**config.mk**
```make
export PLATFORM = ihp-sg13g2
export DESIGN_NAME = seg_display_ctrl
export DESIGN_NICKNAME = d
export VERILOG_FILES = /design/src/rtl/seg_display_ctrl_pkg.sv /design/src/rtl/seg_display_ctrl_seg7_decoder.sv /design/src/rtl/seg_display_ctrl.sv
export SDC_FILE = /design/constraint.sdc
export NUM_CORES = 1
export LEC_CHECK = 0
export BUFFER_PORTS_ARGS = -buffer_cell sg13g2_buf_2
export CAP_MARGIN = 0
export CELL_PAD_IN_SITES_DETAIL_PLACEMENT = 0
export CELL_PAD_IN_SITES_GLOBAL_PLACEMENT = 1
export CORE_MARGIN = 20
export CORE_UTILIZATION = 51
export CTS_CLUSTER_SIZE = 4
export DETAILED_ROUTE_END_ITERATION = 6
export GPL_TIMING_DRIVEN = 0
export HOLD_SLACK_MARGIN = 0.05
export PLACE_DENSITY_LB_ADDON = 0.1
export RECOVER_POWER = 50
export SKIP_LAST_GASP = 1
export SLEW_MARGIN = 0
export SYNTH_ARGS = -nofsm -noshare
export SYNTH_HDL_FRONTEND = slang
export SYNTH_HIERARCHICAL = 1
export SYNTH_SLANG_ARGS = --single-unit
```
**constraint.sdc**
```tcl
create_clock -name clk -period 3.5 [get_ports clk]
set_input_delay 0.175 -clock clk [delete_from_list [all_inputs] [get_ports clk]]
set_output_delay 0.175 -clock clk [all_outputs]
set_load 0.01 [all_outputs]
```
**src/rtl/seg_display_ctrl_pkg.sv**
```systemverilog
// Shared nibble codes and active-low segment patterns ({g,f,e,d,c,b,a}) for the
// multiplexed seven-segment display controller.
package seg_display_ctrl_pkg;

    localparam logic [3:0] CODE_DASH  = 4'hA;
    localparam logic [3:0] CODE_BLANK = 4'hE;
    localparam logic [3:0] CODE_ERR   = 4'hF;

    localparam logic [6:0] SEG_0     = 7'b1000000;
    localparam logic [6:0] SEG_1     = 7'b1111001;
    localparam logic [6:0] SEG_2     = 7'b0100100;
    localparam logic [6:0] SEG_3     = 7'b0110000;
    localparam logic [6:0] SEG_4     = 7'b0011001;
    localparam logic [6:0] SEG_5     = 7'b0010010;
    localparam logic [6:0] SEG_6     = 7'b0000010;
    localparam logic [6:0] SEG_7     = 7'b1111000;
    localparam logic [6:0] SEG_8     = 7'b0000000;
    localparam logic [6:0] SEG_9     = 7'b0010000;
    localparam logic [6:0] SEG_DASH  = 7'b0111111;
    localparam logic [6:0] SEG_ERR   = 7'b0001110;
    localparam logic [6:0] SEG_BLANK = 7'b1111111;

endpackage

```
**src/rtl/seg_display_ctrl_seg7_decoder.sv**
```systemverilog
// Purely combinational nibble-code to active-low seven-segment decode.
module seg7_decoder
    import seg_display_ctrl_pkg::*;
(
    input  logic [3:0] code,
    output logic [6:0] seg
);

    always_comb begin
        seg = SEG_BLANK;
        case (code)
            4'h0:      seg = SEG_0;
            4'h1:      seg = SEG_1;
            4'h2:      seg = SEG_2;
            4'h3:      seg = SEG_3;
            4'h4:      seg = SEG_4;
            4'h5:      seg = SEG_5;
            4'h6:      seg = SEG_6;
            4'h7:      seg = SEG_7;
            4'h8:      seg = SEG_8;
            4'h9:      seg = SEG_9;
            CODE_DASH: seg = SEG_DASH;
            CODE_ERR:  seg = SEG_ERR;
            default:   seg = SEG_BLANK;
        endcase
    end

endmodule

```
**src/rtl/seg_display_ctrl.sv**
```systemverilog
// Byte-fed multiplexed seven-segment controller: shadow buffer filled from a UART
// receiver, display buffer snapshotted once per frame, dead-time blanking per slot.
module seg_display_ctrl
    import seg_display_ctrl_pkg::*;
#(
    parameter int NUM_DIGITS  = 4,
    parameter int REFRESH_DIV = 16,
    parameter int DEAD_CYCLES = 2
) (
    input  logic                  clk,
    input  logic                  reset,
    input  logic                  rx_valid,
    input  logic [7:0]            rx_data,
    input  logic                  rx_perror,
    input  logic                  rx_ferror,
    output logic [NUM_DIGITS-1:0] anodes,
    output logic [6:0]            led_out,
    output logic                  frame_start
);

    localparam int BUF_W  = NUM_DIGITS * 4;
    localparam int SLOT_W = (REFRESH_DIV > 1) ? $clog2(REFRESH_DIV) : 1;
    localparam int IDX_W  = $clog2(NUM_DIGITS);

    localparam logic [SLOT_W-1:0] SLOT_LAST = SLOT_W'(REFRESH_DIV - 1);
    localparam logic [SLOT_W-1:0] SLOT_DEAD = SLOT_W'(DEAD_CYCLES);
    localparam logic [IDX_W-1:0]  IDX_LAST  = IDX_W'(NUM_DIGITS - 1);
    localparam logic [BUF_W-1:0]  BUF_BLANK = {NUM_DIGITS{CODE_BLANK}};
    localparam logic [BUF_W-1:0]  BUF_ERR   = {NUM_DIGITS{CODE_ERR}};

    logic [SLOT_W-1:0]     slot_q, slot_d;
    logic [IDX_W-1:0]      idx_q, idx_d;
    logic [BUF_W-1:0]      shadow_q, shadow_d;
    logic [BUF_W-1:0]      disp_q, disp_d;
    logic [NUM_DIGITS-1:0] anodes_q, anodes_d;
    logic [6:0]            led_q, led_d;
    logic                  frame_start_q, frame_start_d;

    logic       frame_edge;
    logic [3:0] cur_code;
    logic [6:0] cur_seg;

    // The counters name the slot whose outputs are registered on the next edge,
    // so the snapshot is taken on the same edge that raises frame_start. A byte
    // sampled on that edge is in the snapshot; one arriving during the
    // frame_start cycle lands on the following edge and waits a frame.
    always_comb begin
        slot_d = slot_q + 1'b1;
        idx_d  = idx_q;
        if (slot_q == SLOT_LAST) begin
            slot_d = '0;
            idx_d  = (idx_q == IDX_LAST) ? '0 : idx_q + 1'b1;
        end

        frame_edge = (slot_q == '0) && (idx_q == '0);

        shadow_d = shadow_q;
        if (rx_perror || rx_ferror) begin
            shadow_d = BUF_ERR;
        end else if (rx_valid) begin
            shadow_d      = shadow_q << 8;
            shadow_d[7:0] = rx_data;
        end

        disp_d   = frame_edge ? shadow_d : disp_q;
        cur_code = disp_d[{idx_q, 2'b00} +: 4];
    end

    seg7_decoder u_decoder (
        .code (cur_code),
        .seg  (cur_seg)
    );

    // Blank codes keep their anode off too, so an empty display never strobes.
    always_comb begin
        anodes_d      = '1;
        led_d         = SEG_BLANK;
        frame_start_d = frame_edge;
        if ((slot_q >= SLOT_DEAD) && (cur_seg != SEG_BLANK)) begin
            anodes_d[idx_q] = 1'b0;
            led_d           = cur_seg;
        end
    end

    always_ff @(posedge clk or posedge reset) begin
        if (reset) begin
            slot_q        <= '0;
            idx_q         <= '0;
            shadow_q      <= BUF_BLANK;
            disp_q        <= BUF_BLANK;
            anodes_q      <= '1;
            led_q         <= SEG_BLANK;
            frame_start_q <= 1'b0;
        end else begin
            slot_q        <= slot_d;
            idx_q         <= idx_d;
            shadow_q      <= shadow_d;
            disp_q        <= disp_d;
            anodes_q      <= anodes_d;
            led_q         <= led_d;
            frame_start_q <= frame_start_d;
        end
    end

    assign anodes      = anodes_q;
    assign led_out     = led_q;
    assign frame_start = frame_start_q;

endmodule

```
* Word-level counts from Yosys, hierarchy flattened *
Memories as Yosys holds them, arrays and structs flattened.
Index checks and enable logic that the tools add are counted.

storage, ports and cells
  word-level logic and storage cells = 33
  flip-flop bits (word level) = 50
  input port bits = 13
  bits in read-only memories = 112
  output and inout bits = 12
  memories = 1

operators by class
  muxes and demuxes = 9
  eq/ne operators = 3
  shift-type cells = 1
  bitwise operators = 1
  reductions and logical operators = 6
  order comparisons = 3
  add/sub/neg operators = 2

memory list
  name             words  width  rd ports  clocked after Yosys merged registers in  wr ports  RTL line                             source
  (no name shown)  16     7      1         0                                        0         seg_display_ctrl_seg7_decoder.sv:11  case (code)

operator list
  cell                   number
  $mux W16               3
  $shiftx A16 B5 Y4      1
  $mux W4                2
  $mux W7                1
  $ne A7 B7 Y1 const B   1
  $add A4 B1 Y4 const B  1
  $eq A4 B4 Y1 const B   1
  $ge A4 B2 Y1 const B   1
  $logic_not A4 Y1       1
  $not A4 Y4             1
  $logic_and A1 B1 Y1    3
  $lt A2 B3 Y1 const B   1
  $add A2 B1 Y2 const B  1
  $demux W1 S2           1
  $eq A2 B2 Y1 const B   1
  $ge A2 B1 Y1 const B   1
  $logic_not A2 Y1       1
  $mux W2                1
  $logic_or A1 B1 Y1     1
  $mux W1                1

* Longest topological paths before layout *
Gate-level depths: netlist (run 1).
An unclocked memory read counts as a cell.

  depth in word-level cells = 8
  gate-level depth with buffers = 15

* Hierarchy *
Netlist (run 1), hierarchy kept.

modules (own cells, without submodules)
  module            cells an instance  area each (µm²)  times used
  seg_display_ctrl  192                3,804.6          1
  seg7_decoder      36                 419.1            1

* Least setup slack after synthesis (run 1) *
No wires, ideal clock.

  path type = reg-to-reg
  start = register idx_q[1]
  end = register anodes_q[3], in the netlist anodes[3]
  data required time = 3,381 ps
  buffers on the path = 4
  cell stages (with the launch flop) = 16
  period minus slack after synthesis = 1,929 ps
  path slack = 1,571 ps
  library setup time = 119 ps
  arrival = 1,810 ps
  path through = dfrbpq_1 -> buf_4 -> or2_1 -> buf_4 -> nor3_2 -> buf_8 -> mux2_1 -> o21ai_1 -> buf_16 -> nor2b_2 -> a21oi_1 -> o21ai_1 -> nand4_1 -> o21ai_1 -> or2_1 -> nor2_1

between the ends
  cells in the longest elaborated chain, start to end = 8
  elaborated cells between the ends (all ways) = 14
  classes of those cells = order compare (2); eq/ne (1); shift (1); mux (4); bitwise (1); reduce/logical (4); memory (1)

RTL lines
  element                  RTL line                source
  from (decl)              seg_display_ctrl.sv:32  logic [IDX_W-1:0] idx_q, idx_d;
  from (signal assigned)   seg_display_ctrl.sv:96  idx_q <= idx_d;
  $logic_not A2 Y1         seg_display_ctrl.sv:55  frame_edge = (slot_q == '0) && (idx_q == '0);
  $logic_and A1 B1 Y1      seg_display_ctrl.sv:55
  $mux W16                 seg_display_ctrl.sv:65  disp_d = frame_edge ? shadow_d : disp_q;
  $shiftx A16 B5 Y4 (*)    seg_display_ctrl.sv:66  cur_code = disp_d[{idx_q, 2'b00} +: 4];
  named net cur_code[0]    seg_display_ctrl.sv:40  logic [3:0] cur_code;
  $mem_v2 Z16 W7 (*)       --
  named net cur_seg[3]     seg_display_ctrl.sv:41  logic [6:0] cur_seg;
  $ne A7 B7 Y1 (*)         seg_display_ctrl.sv:79  if ((slot_q >= SLOT_DEAD) && (cur_seg != SEG_BLANK)) begin
  $logic_and A1 B1 Y1 (*)  seg_display_ctrl.sv:79
  $mux W4 (*)              seg_display_ctrl.sv:79
  to (signal assigned)     seg_display_ctrl.sv:99  anodes_q <= anodes_d;
  to (decl)                seg_display_ctrl.sv:35  logic [NUM_DIGITS-1:0] anodes_q, anodes_d;

Mark *: on every way through the listed nets, which the timed path passes. The rest lies on a longest branch.
A chain may end at the register's enable or synchronous reset.

* Worst setup path after layout (run 1) *
Same ends and word-level chain as after synthesis.

==> metrics.md, run 1 <==
| Metric | Value |
|---|---|
| Core footprint | `7887 sq um` |
| Count of different cell masters after synthesis | `28` |
| Kind of start point of the critical path | `register` |
| Multi-input combinational cell area | `1450 sq um` |
| Pwr per Cell Area | `218.0 nW/um^2` |
| P_leak | `216.2 nW` |
| IO Port Bufs | `24` |
| Post-CTS setup-driven buffer insertion count | `0` |
| Max Clock Freq | `0.3626 GHz` |
| Worst EP arrival | `2.88 ns` |
| Endpoint of the worst-slack reg-to-reg timing path | `anodes[3]$_DFF_PP1_` |
| Placer's final routability congestion estimate | `0.4831` |
| # clock sinks | `50` |
| Max-fanout violation count | `0` |
| Pwr Total | `1.030 mW` |
| CP Max Fanout | `8` |
| Final count of negative-setup-slack endpoints | `0` |
| Die area | `17160 sq um` |
| GRT Overall Usage | `5.531%` |
| Number of buffers inserted by hold repair at cts | `0` |
| Final Hold Violating Endpoints | `0` |
| Max transition margin | `84.82%` |
| Total vias in the final route | `1604` |
| Maximum number of pins on one net before global-route repair | `9` |
| CTS clock-pin slew for the worst setup and hold paths | `0.05 ns` |
| Maximum capacitance violations | `0` |
| Core Rows | `23` |
| Worst Hold Class | `primary input to register` |
| Number of instances in the synthesized netlist | `228` |
| Area share of the largest cell type after synthesis | `57.99%` |
| DRC violation count after routing | `0` |
| Final-stage net count | `296` |
| Mapped Nets | `241` |
| Post-route setup TNS | `0 ns` |
| Sequential cell area fraction in the yosys report | `57.99%` |
| Critical Path Sink | `anodes[3]$_DFF_PP1_` |
| Number of top-level pins | `25` |
| First element of the critical path | `idx_q[1]$_DFFE_PP0P_` |
| Via count of the first global-routing pass | `1740` |
| Number of fillers in the final layout | `435` |
| Launch instance of the worst register-to-register path | `idx_q[1]$_DFFE_PP0P_` |
| Global-route wire length before repair | `10480 um` |
| Fraction of layout cells with a size suffix above 1 | `11.15%` |
| Layout overhead on the synthesized area | `11.86%` |
| Worst Clk Skew | `0.004534 ns` |
| Max-slew violation count | `0` |
| Result of the run | `finished, final reports clean` |
| Post-route minimum period | `2.758 ns` |
| Setup slack on the worst flop-to-flop path | `0.74 ns` |
| Sum of routed wire length over all layers | `6425 um` |
| Router iterations before antenna repair | `4` |
| Sequential Area | `2449 sq um` |
| Initial Utilization | `53.55%` |
| Vertical extent of the die | `131.0 um` |
| Post-synth top area cell | `sg13g2_dfrbpq_1` |
| Maximum count of clock buffers along a single path | `2` |
| RSZ-0062 raised after global routing | `false` |
| Initial antenna violation count | `0` |
| Tap Count | `0` |
| Gates resized, CTS repair | `0` |
| Transition time at the pin with the least slew margin | `0.3807 ns` |
| Post-synthesis register bit count | `50` |
| Classification of the worst setup path | `register to register` |
| Final clock period utilization by the worst path | `78.80%` |
| Number of CTS-inserted buffers | `9` |
| Most frequently used cell type in the post-synthesis netlist | `sg13g2_dfrbpq_1` |
| Clock tree from TritonCTS | `done` |
| DRT antenna net count | `0` |
| Dominant synthesized flop cell | `sg13g2_dfrbpq_1` |
| Number of diodes | `0` |
| Overflow left after global routing | `0` |
| Root buffer selected by CTS | `sg13g2_buf_4` |
| Number of warnings printed during yosys synthesis | `4` |
| Max IR drop VDD | `0.001831 V` |
| CP Capture Type | `register` |
| Mean post-synth cell area | `18.53 sq um` |
| Worst Reg-to-Reg Cells | `18` |
| Die W | `131.0 um` |
| Routed length per placed instance | `22.39 um` |
| Iteration-0 DRC count of the detailed router | `44` |
| Data required time at the worst endpoint | `3.62 ns` |
| Insertion delay to the later sink of the worst-skew pair | `0.23 ns` |
| Biggest area contributors in the synthesized netlist | `sg13g2_dfrbpq_1 (58%), sg13g2_mux2_1 (7.7%), sg13g2_nor2_1 (4.0%)` |
| Commonest cells post-synth | `sg13g2_dfrbpq_1 (50), sg13g2_inv_1 (24), sg13g2_nor2_1 (23), sg13g2_mux2_1 (18), sg13g2_nand2_1 (18)` |
| Total standard cell area after synthesis | `4224 sq um` |
| Number of H-tree levels | `3` |
| Post-DP HPWL | `4983 um` |
| Mean number of vias per cell | `5.589` |
worst max-delay path, cell delays in order (launching register included):
cell and delay, ns:
sg13g2_dfrbpq_1 0.18, sg13g2_buf_4 0.07, sg13g2_buf_1 0.15, sg13g2_or2_1 0.14, sg13g2_buf_4 0.09, sg13g2_nor3_2 0.11, sg13g2_buf_8 0.11, sg13g2_buf_1 0.21
sg13g2_mux2_1 0.23, sg13g2_o21ai_1 0.19, sg13g2_buf_16 0.13, sg13g2_buf_1 0.15, sg13g2_nor2b_2 0.17, sg13g2_a21oi_1 0.08, sg13g2_o21ai_1 0.15, sg13g2_nand4_1 0.14
sg13g2_o21ai_1 0.17, sg13g2_or2_1 0.12, sg13g2_nor2_1 0.03
how the worst min path moves through the flow:
stage,from,end,cells after the start
finish,rx_data[3],shadow_q[3]$_DFF_PP1_,3
floorplan,slot_q[3]$_DFF_PP0_,slot_q[3]$_DFF_PP0_,1
detailed placement,disp_q[9]$_DFF_PP1_,disp_q[9]$_DFF_PP1_,2
global route,rx_data[1],shadow_q[1]$_DFF_PP1_,3
global placement,disp_q[9]$_DFF_PP1_,disp_q[9]$_DFF_PP1_,2
CTS,rx_data[1],shadow_q[1]$_DFF_PP1_,3
registers in the layout (all words and copies together), names as in the netlist:
name         flops
idx_q            2
slot_q           4
frame_start      1
anodes           4
shadow_q        16
led_out          7
disp_q          16
logic make-up (layout without fill, tap and decap cells):
logic type             Yosys count  after routing  synth area share, %
AND/OR/NAND/NOR                 82             82                16.37
flip-flops                      50             50                57.99
buffers and inverters           36             95                7.689
AO/OA/AOI/OAI                   35             35                7.814
multiplexers                    18             18                7.732
XOR/XNOR                         7              7                2.406
power by group:
group	switching, mW	internal, mW
combinational	0.0226	0.0183
clock	0.121	0.0998
sequential	0.00248	0.766
total	0.146	0.884
layer usage:
| layer | share of wire, % | wire, um | track usage, % | vias up |
|---|---|---|---|---|
| Metal1 | - | - | - | 896 |
| Metal2 | 53 | 3388 | 13.49 | 704 |
| Metal3 | 47 | 3017 | 9.167 | 4 |
| Metal4 | 0.30 | 19 | 0 | 0 |
| Metal5 | 0 | 0 | 0 | - |
cell usage in the layout, fill, tap and decap left out, drive strengths merged:
cell,Yosys,routed
nor2b,2,2
o21ai,14,14
nor3,5,5
nor2,24,24
a21o,1,1
buf,12,65
xor2,2,2
a22oi,5,5
nand3,6,6
nand4,2,2
inv,24,30
or3,1,1
nand2b,16,16
a21oi,15,15
nand2,18,18
mux2,18,18
and2,4,4
dfrbpq,50,50
xnor2,5,5
or2,4,4
stage by stage:
stage	hold slack (ns)	setup slack (ns)	instances	util (%)	instance area (sq um)
floorplan	0.2802	1.571	228	-	4224
global placement	0.2946	1.358	252	56.31	4442
detailed placement	0.2977	0.7157	272	58.16	4587
CTS	0.1394	0.7072	287	60.23	4750
global route	0.1342	0.4891	287	59.90	4725
finish	0.1483	0.7420	287	59.90	4725
final cells by class:
| class | count | share of cell area, % |
|---|---|---|
| Buffer | 12 | 4.071 |
| Clock buffer | 9 | 2.765 |
| Multi-Input combinational cell | 142 | 30.68 |
| Sequential cell | 50 | 51.84 |
| Timing Repair Buffer | 44 | 7.181 |
| Inverter | 24 | 2.765 |
| Clock inverter | 6 | 0.6912 |
Power figures use the tool's default switching activity.
==> run 2: changes to the inputs <==
--- a/config.mk
+++ b/config.mk
@@ -5,12 +5,13 @@
 export SDC_FILE = /design/constraint.sdc
 export NUM_CORES = 1
 export LEC_CHECK = 0
+export ABC_AREA = 1
 export BUFFER_PORTS_ARGS = -buffer_cell sg13g2_buf_2
 export CAP_MARGIN = 0
 export CELL_PAD_IN_SITES_DETAIL_PLACEMENT = 0
 export CELL_PAD_IN_SITES_GLOBAL_PLACEMENT = 1
 export CORE_MARGIN = 20
-export CORE_UTILIZATION = 51
+export CORE_UTILIZATION = 46
 export CTS_CLUSTER_SIZE = 4
 export DETAILED_ROUTE_END_ITERATION = 6
 export GPL_TIMING_DRIVEN = 0
==> constraint.sdc (replaced) <==
create_clock -name clk -period 2.7 [get_ports clk]
set_input_delay 0.135 -clock clk [delete_from_list [all_inputs] [get_ports clk]]
set_output_delay 0.135 -clock clk [all_outputs]
set_load 0.01 [all_outputs]
==> run 2 against run 1 <==
  * Final cell count increased by 16%
  * Routed wire length increased by 2.9%
  * Critical endpoint is now led_out[4]$_DFF_PP1_
  * Clock power increased by 31%
  * Utilization decreased by 5.5 points
  * Critical path depth unchanged
==> metrics.md, run 2 <==
| Metric | Value |
|---|---|
| Max Clock Freq | `0.4229 GHz` |
| Post-route minimum period | `2.365 ns` |
| Insertion delay to the later sink of the worst-skew pair | `0.23 ns` |
| Worst Hold Class | `primary input to register` |
| Worst Reg-to-Reg Cells | `18` |
| Clock tree from TritonCTS | `done` |
| Worst hold path cell count | `4` |
| Transition time at the pin with the least slew margin | `0.2715 ns` |
| Max IR drop VDD | `0.002343 V` |
| Kind of start point of the critical path | `register` |
| Global-route wire length before repair | `10910 um` |
| Initial antenna violation count | `0` |
| Root buffer selected by CTS | `sg13g2_buf_4` |
| Final-stage net count | `342` |
| Maximum count of clock buffers along a single path | `2` |
| Total Metal4 wirelength after detailed routing | `73 um` |
| Initial Utilization | `49.19%` |
| Iteration-0 DRC count of the detailed router | `75` |
| Cell internal pwr | `1.152 mW` |
| Number of cells after detailed placement | `318` |
| Maximum number of pins on one net before global-route repair | `9` |
| Critical Path Slowest Stage Cell | `sg13g2_o21ai_1` |
| GRT Overall Usage | `5.385%` |
| Maximum capacitance violations | `0` |
| Sequential cell area fraction in the yosys report | `56.89%` |
| DRT antenna net count | `0` |
| Post-synth top area cell | `sg13g2_dfrbpq_1` |
| End of the worst hold path | `shadow_q[7]$_DFF_PP1_` |
| Mean post-synth cell area | `15.38 sq um` |
| Worst Clk Skew | `0.007230 ns` |
| Router iterations before antenna repair | `4` |
| Dominant synthesized flop cell | `sg13g2_dfrbpq_1` |
| Die area | `18700 sq um` |
| Amount of wire on Metal3 after detailed routing | `3235 um` |
| Classification of the worst setup path | `register to register` |
| Data required time at the worst endpoint | `2.81 ns` |
| List of cells traversed by the critical path | `nor2_2 > nand2_2 > nor2_2 > buf_8 > buf_1 > nand2_2 > nand2_2 > nor2_1 > nor2_1 > nand2_1 > nor2_2 > nand2_1 > nand2_1 > nand2_1 > nand2_1 > nand4_1 > o21ai_1 > nor2_1` |
| Overflow left after global routing | `0` |
| Leading cell types in the layout, fill and taps excluded | `sg13g2_nand2_1 (77), sg13g2_nor2_1 (50), sg13g2_dfrbpq_1 (50)` |
| Gates resized, CTS repair | `0` |
| Final count of negative-setup-slack endpoints | `0` |
| Metal2 wire length | `3306 um` |
| Result of the run | `finished, final reports clean` |
| Fraction of power spent switching nets | `15.01%` |
| Top Family by Delay on Critical Path | `simple AND/OR/NAND/NOR gates` |
| Routed length per placed instance | `19.86 um` |
| CP Capture Type | `register` |
| Max-slew violation count | `0` |
| Commonest cells post-synth | `sg13g2_nand2_1 (77), sg13g2_dfrbpq_1 (50), sg13g2_nor2_1 (50), sg13g2_inv_1 (29), sg13g2_nand2_2 (16)` |
| Biggest area contributors in the synthesized netlist | `sg13g2_dfrbpq_1 (57%), sg13g2_nand2_1 (13%), sg13g2_nor2_1 (8.4%)` |
| Count of non-filler cells in the finished layout | `333` |
| Area share of the largest cell type after synthesis | `56.89%` |
| Final clock period utilization by the worst path | `87.59%` |
| Post-CTS setup-driven buffer insertion count | `0` |
| # clock sinks | `50` |
| Mapped Nets | `293` |
| Fraction of layout cells with a size suffix above 1 | `15.32%` |
| Pwr per Cell Area | `285.0 nW/um^2` |
| Max-fanout violation count | `0` |
| Net switching component of the power | `0.2036 mW` |
| Sequential power share | `73.9%` |
| Number of top-level pins | `25` |
| Clock share of power | `21.4%` |
| DR top layer | `Metal4` |
| Number of CTS-inserted buffers | `9` |
| Total vias in the final route | `1756` |
| Part of the power in combinational logic | `4.7%` |
| Layout overhead on the synthesized area | `10.54%` |
| Worst stage delay on the critical path | `0.26 ns` |
| CP Max Fanout | `8` |
| Cell area reported after detailed placement | `4625 sq um` |
| Total standard cell area after synthesis | `4306 sq um` |
| P_leak | `265.2 nW` |
| Tap Count | `0` |
| Core footprint | `8753 sq um` |
| Worst EP arrival | `2.47 ns` |
| Most frequently used cell type in the post-synthesis netlist | `sg13g2_nand2_1` |
| Number of H-tree levels | `3` |
| Number of warnings printed during yosys synthesis | `4` |
| Endpoint of the worst-slack reg-to-reg timing path | `led_out[4]$_DFF_PP1_` |
| CP bufs+invs | `2` |
| Max transition margin | `89.17%` |
| Placer's final routability congestion estimate | `0.4723` |
| Post-DP HPWL | `5192 um` |
| Most common cell after layout, fill and taps aside | `sg13g2_nand2_1` |
| Mean number of vias per cell | `5.273` |
| Number of buffers inserted by hold repair at cts | `0` |
| CTS clock-pin slew for the worst setup and hold paths | `0.05 ns` |
| Post-route setup TNS | `0 ns` |
| Post-synthesis register bit count | `50` |
| Cell area after layout | `4759 sq um` |
| Library cell appearing most often on the critical path | `sg13g2_nand2_1` |
| HP Start | `rx_data[7]` |
| Number of instances in the synthesized netlist | `280` |
| Number of diodes | `0` |
| Count of different cell masters after synthesis | `19` |
| Final Hold Violating Endpoints | `0` |
| Setup slack on the worst flop-to-flop path | `0.34 ns` |
| DRC violation count after routing | `0` |
| RSZ-0062 raised after global routing | `false` |
| Launch instance of the worst register-to-register path | `idx_q[0]$_DFFE_PP0P_` |
| Sum of routed wire length over all layers | `6614 um` |
| Vertical extent of the die | `136.7 um` |
| Die W | `136.7 um` |
| IO Port Bufs | `24` |
| Core Rows | `24` |
| Via count of the first global-routing pass | `1859` |
[run 2: cell count changes in the layout (fill, tap and decap cells not counted), moves of 5 or more]
cell,delta
sg13g2_a22oi_1,-5
sg13g2_inv_1,+5
sg13g2_nand2_2,+16
sg13g2_buf_1,-10
sg13g2_nand2_1,+59
sg13g2_nor2b_1,+10
sg13g2_a21oi_1,-10
sg13g2_nor2_2,+5
sg13g2_nand2b_1,-16
sg13g2_nor2_1,+27
sg13g2_o21ai_1,-8
sg13g2_mux2_1,-18
[run 2: worst max path at each step]
stage	from	to	depth (start not counted)
3_5_place_dp	rx_valid	led_out[4]$_DFF_PP1_	20
4_1_cts	idx_q[1]$_DFFE_PP0P_	led_out[4]$_DFF_PP1_	18
2_1_floorplan	idx_q[0]$_DFFE_PP0P_	anodes[1]$_DFF_PP1_	17
3_3_place_gp	idx_q[0]$_DFFE_PP0P_	led_out[5]$_DFF_PP1_	17
5_1_grt	idx_q[0]$_DFFE_PP0P_	led_out[4]$_DFF_PP1_	18
6_report	idx_q[0]$_DFFE_PP0P_	led_out[4]$_DFF_PP1_	18
[run 2: final cells by class]
type                    count  area (sq um)
plain buffers               6         90.72
clock buffers               9         130.6
fillers                   515          3993
inverters                  32         186.9
multi-input cells         192          1569
clock inverters             6         32.66
flip-flops and latches     50          2449
repair buffers             38         299.4
[run 2: kinds of logic after synthesis]
kind of cell / Yosys count / share of synthesized area, %
buf+inv: 38 / 6.658
compound gates: 11 / 2.318
simple gates: 178 / 33.12
flops: 50 / 56.89
xor+xnor: 3 / 1.011
[run 2: worst min-delay path, stage by stage]
cell	delay, ns
sg13g2_buf_2	0.05
sg13g2_nand2_1	0.04
sg13g2_nand2_1	0.04
sg13g2_nor2_1	0.04
[run 2: metal layers]
layer | global-route usage [%] | vias up
Metal5 | 0 | -
Metal4 | 0 | 0
Metal3 | 9.052 | 20
Metal2 | 12.91 | 747
Metal1 | - | 989
[run 2: stage by stage]
step           hold WS [ns]  setup WS [ns]  power [mW]  util [%]
4_1_cts              0.1070         0.3239       1.365     54.71
3_3_place_gp         0.2743         0.5546       1.077     51.68
6_report             0.1125         0.3352       1.356     54.37
5_1_grt              0.1091        0.05806       1.398     54.37
2_1_floorplan        0.2605         0.9472       1.059         -
3_5_place_dp         0.2786         0.3147       1.080     52.84
[run 2: power by group through the flow]
stage,sequential [mW],clock (mW),combinational [mW]
3_3_place_gp,1.02,0,0.0602
6_report,1.00,0.290,0.0638
4_1_cts,1.00,0.298,0.0652
2_1_floorplan,1.02,0,0.0437
5_1_grt,1.00,0.323,0.0730
3_5_place_dp,1.02,0,0.0647
==> run 3: changes to the inputs <==
==> constraint.sdc (replaced) <==
create_clock -name clk -period 2.7 [get_ports clk]
set_input_delay 0 -clock clk [delete_from_list [all_inputs] [get_ports clk]]
set_output_delay 0 -clock clk [all_outputs]
set_load 0.01 [all_outputs]
==> run 3 against run 2 <==
  * Clock power about the same
  * Routed wire length rose by 1.7%
  * First-iteration DRC count grew 1.3%
  * Final cell count grew 2.7%
  * Non-clock buffer count grew 9
  * Fmax about the same
  * Sequential cell count did not move
  * Setup slack better by 0.00075 ns
  * Largest cell class unchanged
  * Largest power group unchanged
==> metrics.md, run 3 (synthesis gave the netlist of run 2 again) <==
| Metric | Value |
|---|---|
| Result of the run | `finished, final reports clean` |
| Clock tree from TritonCTS | `done` |
| Worst EP arrival | `2.47 ns` |
| Sum of routed wire length over all layers | `6724 um` |
| Worst Hold Class | `primary input to register` |
| CP Capture Type | `register` |
| Metal2 wire length | `3390 um` |
| Library cell appearing most often on the critical path | `sg13g2_nand2_1` |
| Initial antenna violation count | `0` |
| DRC violation count after routing | `0` |
| Post-route setup TNS | `0 ns` |
| RSZ-0062 raised after global routing | `false` |
| Root buffer selected by CTS | `sg13g2_buf_4` |
| Max Clock Freq | `0.4230 GHz` |
| Maximum count of clock buffers along a single path | `2` |
| Initial Utilization | `49.19%` |
| DRT antenna net count | `0` |
| Classification of the worst setup path | `register to register` |
| Final Hold Violating Endpoints | `0` |
| List of cells traversed by the critical path | `nor2_2 > nand2_2 > nor2_2 > buf_8 > buf_1 > nand2_2 > nand2_2 > nor2_1 > nor2_1 > nand2_1 > nor2_2 > nand2_1 > nand2_1 > nand2_1 > nand2_1 > nand4_1 > o21ai_1 > nor2_1` |
| Core footprint | `8753 sq um` |
| Number of CTS-inserted buffers | `9` |
| First element of the critical path | `idx_q[0]$_DFFE_PP0P_` |
| Max IR drop VDD | `0.004110 V` |
| Tap Count | `0` |
| CP bufs+invs | `2` |
| Via count of the first global-routing pass | `1891` |
| Total Metal4 wirelength after detailed routing | `68 um` |
| Iteration-0 DRC count of the detailed router | `76` |
| Fraction of layout cells with a size suffix above 1 | `14.62%` |
| Sequential Area | `2449 sq um` |
| Max transition margin | `89.17%` |
| DR top layer | `Metal4` |
| Part of the power in combinational logic | `5.2%` |
| Max-fanout violation count | `0` |
| Final-stage net count | `351` |
| Layout overhead on the synthesized area | `13.91%` |
| Multi-input combinational cell area | `1569 sq um` |
| # clock sinks | `50` |
| Number of top-level pins | `25` |
| IO Port Bufs | `24` |
| Die area | `18700 sq um` |
| P_leak | `260.5 nW` |
| Critical Path Slowest Stage Cell | `sg13g2_o21ai_1` |
| Cell area after layout | `4904 sq um` |
| Mean number of vias per cell | `5.254` |
| Post-route minimum period | `2.364 ns` |
| Final count of negative-setup-slack endpoints | `0` |
| Net switching component of the power | `0.2049 mW` |
| Fraction of power spent switching nets | `15.02%` |
| Post-DP HPWL | `5192 um` |
| Total vias in the final route | `1797` |
| Number of H-tree levels | `3` |
| Core Rows | `24` |
| Placer's final routability congestion estimate | `0.4723` |
| Top Family by Delay on Critical Path | `simple AND/OR/NAND/NOR gates` |
| Maximum number of pins on one net before global-route repair | `9` |
| Kind of start point of the critical path | `register` |
| Amount of wire on Metal3 after detailed routing | `3265 um` |
| Maximum capacitance violations | `0` |
| Leading cell types in the layout, fill and taps excluded | `sg13g2_nand2_1 (77), sg13g2_nor2_1 (50), sg13g2_dfrbpq_1 (50)` |
| Vertical extent of the die | `136.7 um` |
| Number of fillers in the final layout | `504` |
| CP Max Fanout | `8` |
| Number of diodes | `0` |
| Final clock period utilization by the worst path | `87.56%` |
| Cell area reported after detailed placement | `4625 sq um` |
| Gates resized, CTS repair | `0` |
| Data required time at the worst endpoint | `2.81 ns` |
| GRT Overall Usage | `5.485%` |
| Clock share of power | `21.3%` |
| Pwr per Cell Area | `278.2 nW/um^2` |
| HP Start | `rx_valid` |
| Transition time at the pin with the least slew margin | `0.2715 ns` |
| Worst stage delay on the critical path | `0.26 ns` |
| Most common cell after layout, fill and taps aside | `sg13g2_nand2_1` |
| CTS clock-pin slew for the worst setup and hold paths | `0.05 ns` |
| Cell internal pwr | `1.159 mW` |
| Launch instance of the worst register-to-register path | `idx_q[0]$_DFFE_PP0P_` |
| Routed length per placed instance | `19.66 um` |
| Insertion delay to the later sink of the worst-skew pair | `0.23 ns` |
| Overflow left after global routing | `0` |
| Die W | `136.7 um` |
| Router iterations before antenna repair | `4` |
| Max-slew violation count | `0` |
| Sequential power share | `73.5%` |
| Worst Clk Skew | `0.007746 ns` |
| Global-route wire length before repair | `11120 um` |
-- run 3: metal layers --
| metal | global-route usage (%) | vias to the layer above |
|---|---|---|
| Metal1 | - | 1007 |
| Metal2 | 13.32 | 771 |
| Metal3 | 9.091 | 19 |
| Metal4 | 0 | 0 |
| Metal5 | 0 | - |
-- run 3: repair_timing --
action	in CTS	in global routing
setup buffers	0	0
hold endpoints to repair	8	0
hold buffers	9	0
-- run 3: tightest hold or removal path, cell delays in order --
cell,delay [ns]
sg13g2_buf_2,0.07
sg13g2_buf_8,0.07
sg13g2_nand2_1,0.05
sg13g2_nand2_1,0.04
sg13g2_nor2_1,0.05
-- run 3: through the flow --
step / setup WS, ns / hold WS (ns) / utilization, % / std cells / power, mW
detailed placement: 0.3406 / 0.2199 / 52.84 / 318 / 1.080
global placement: 0.5546 / 0.2087 / 51.68 / 304 / 1.077
global route: 0.05806 / 0.08403 / 56.03 / 342 / 1.406
CTS: 0.3239 / 0.07048 / 56.38 / 342 / 1.373
floorplan: 0.9472 / 0.1383 / - / 280 / 1.059
finish: 0.3359 / 0.07187 / 56.03 / 342 / 1.364
-- run 3: cell type report --
type / count / share of cell area (%)
flip-flops and latches: 50 / 49.94
multi-input cells: 192 / 32.00
repair buffers: 47 / 9.064
inverters: 32 / 3.811
clock buffers: 9 / 2.664
plain buffers: 6 / 1.850
clock inverters: 6 / 0.6659
-- run 3: path summary, 6_finish.rpt --
kind / slack [ns] / to / cells after the start
worst max-delay path: 0.34 / led_out[4]$_DFF_PP1_ / 18
worst min-delay path: 0.07 / shadow_q[6]$_DFF_PP1_ / 5
max in group asynchronous: 2.14 / disp_q[5]$_DFF_PP1_ / 4
min in group asynchronous: 0.18 / idx_q[1]$_DFFE_PP0P_ / 3
worst min register to register: 0.29 / slot_q[3]$_DFF_PP0_ / 1
worst max register to register: 0.34 / led_out[4]$_DFF_PP1_ / 18
-- run 3: power by group through the flow --
stage               Clock (mW)  Sequential (mW)  Combinational (mW)
floorplan                    0             1.02              0.0437
global placement             0             1.02              0.0602
detailed placement           0             1.02              0.0647
CTS                      0.298             1.00              0.0728
global route             0.323             1.00              0.0811
finish                   0.291             1.00              0.0715
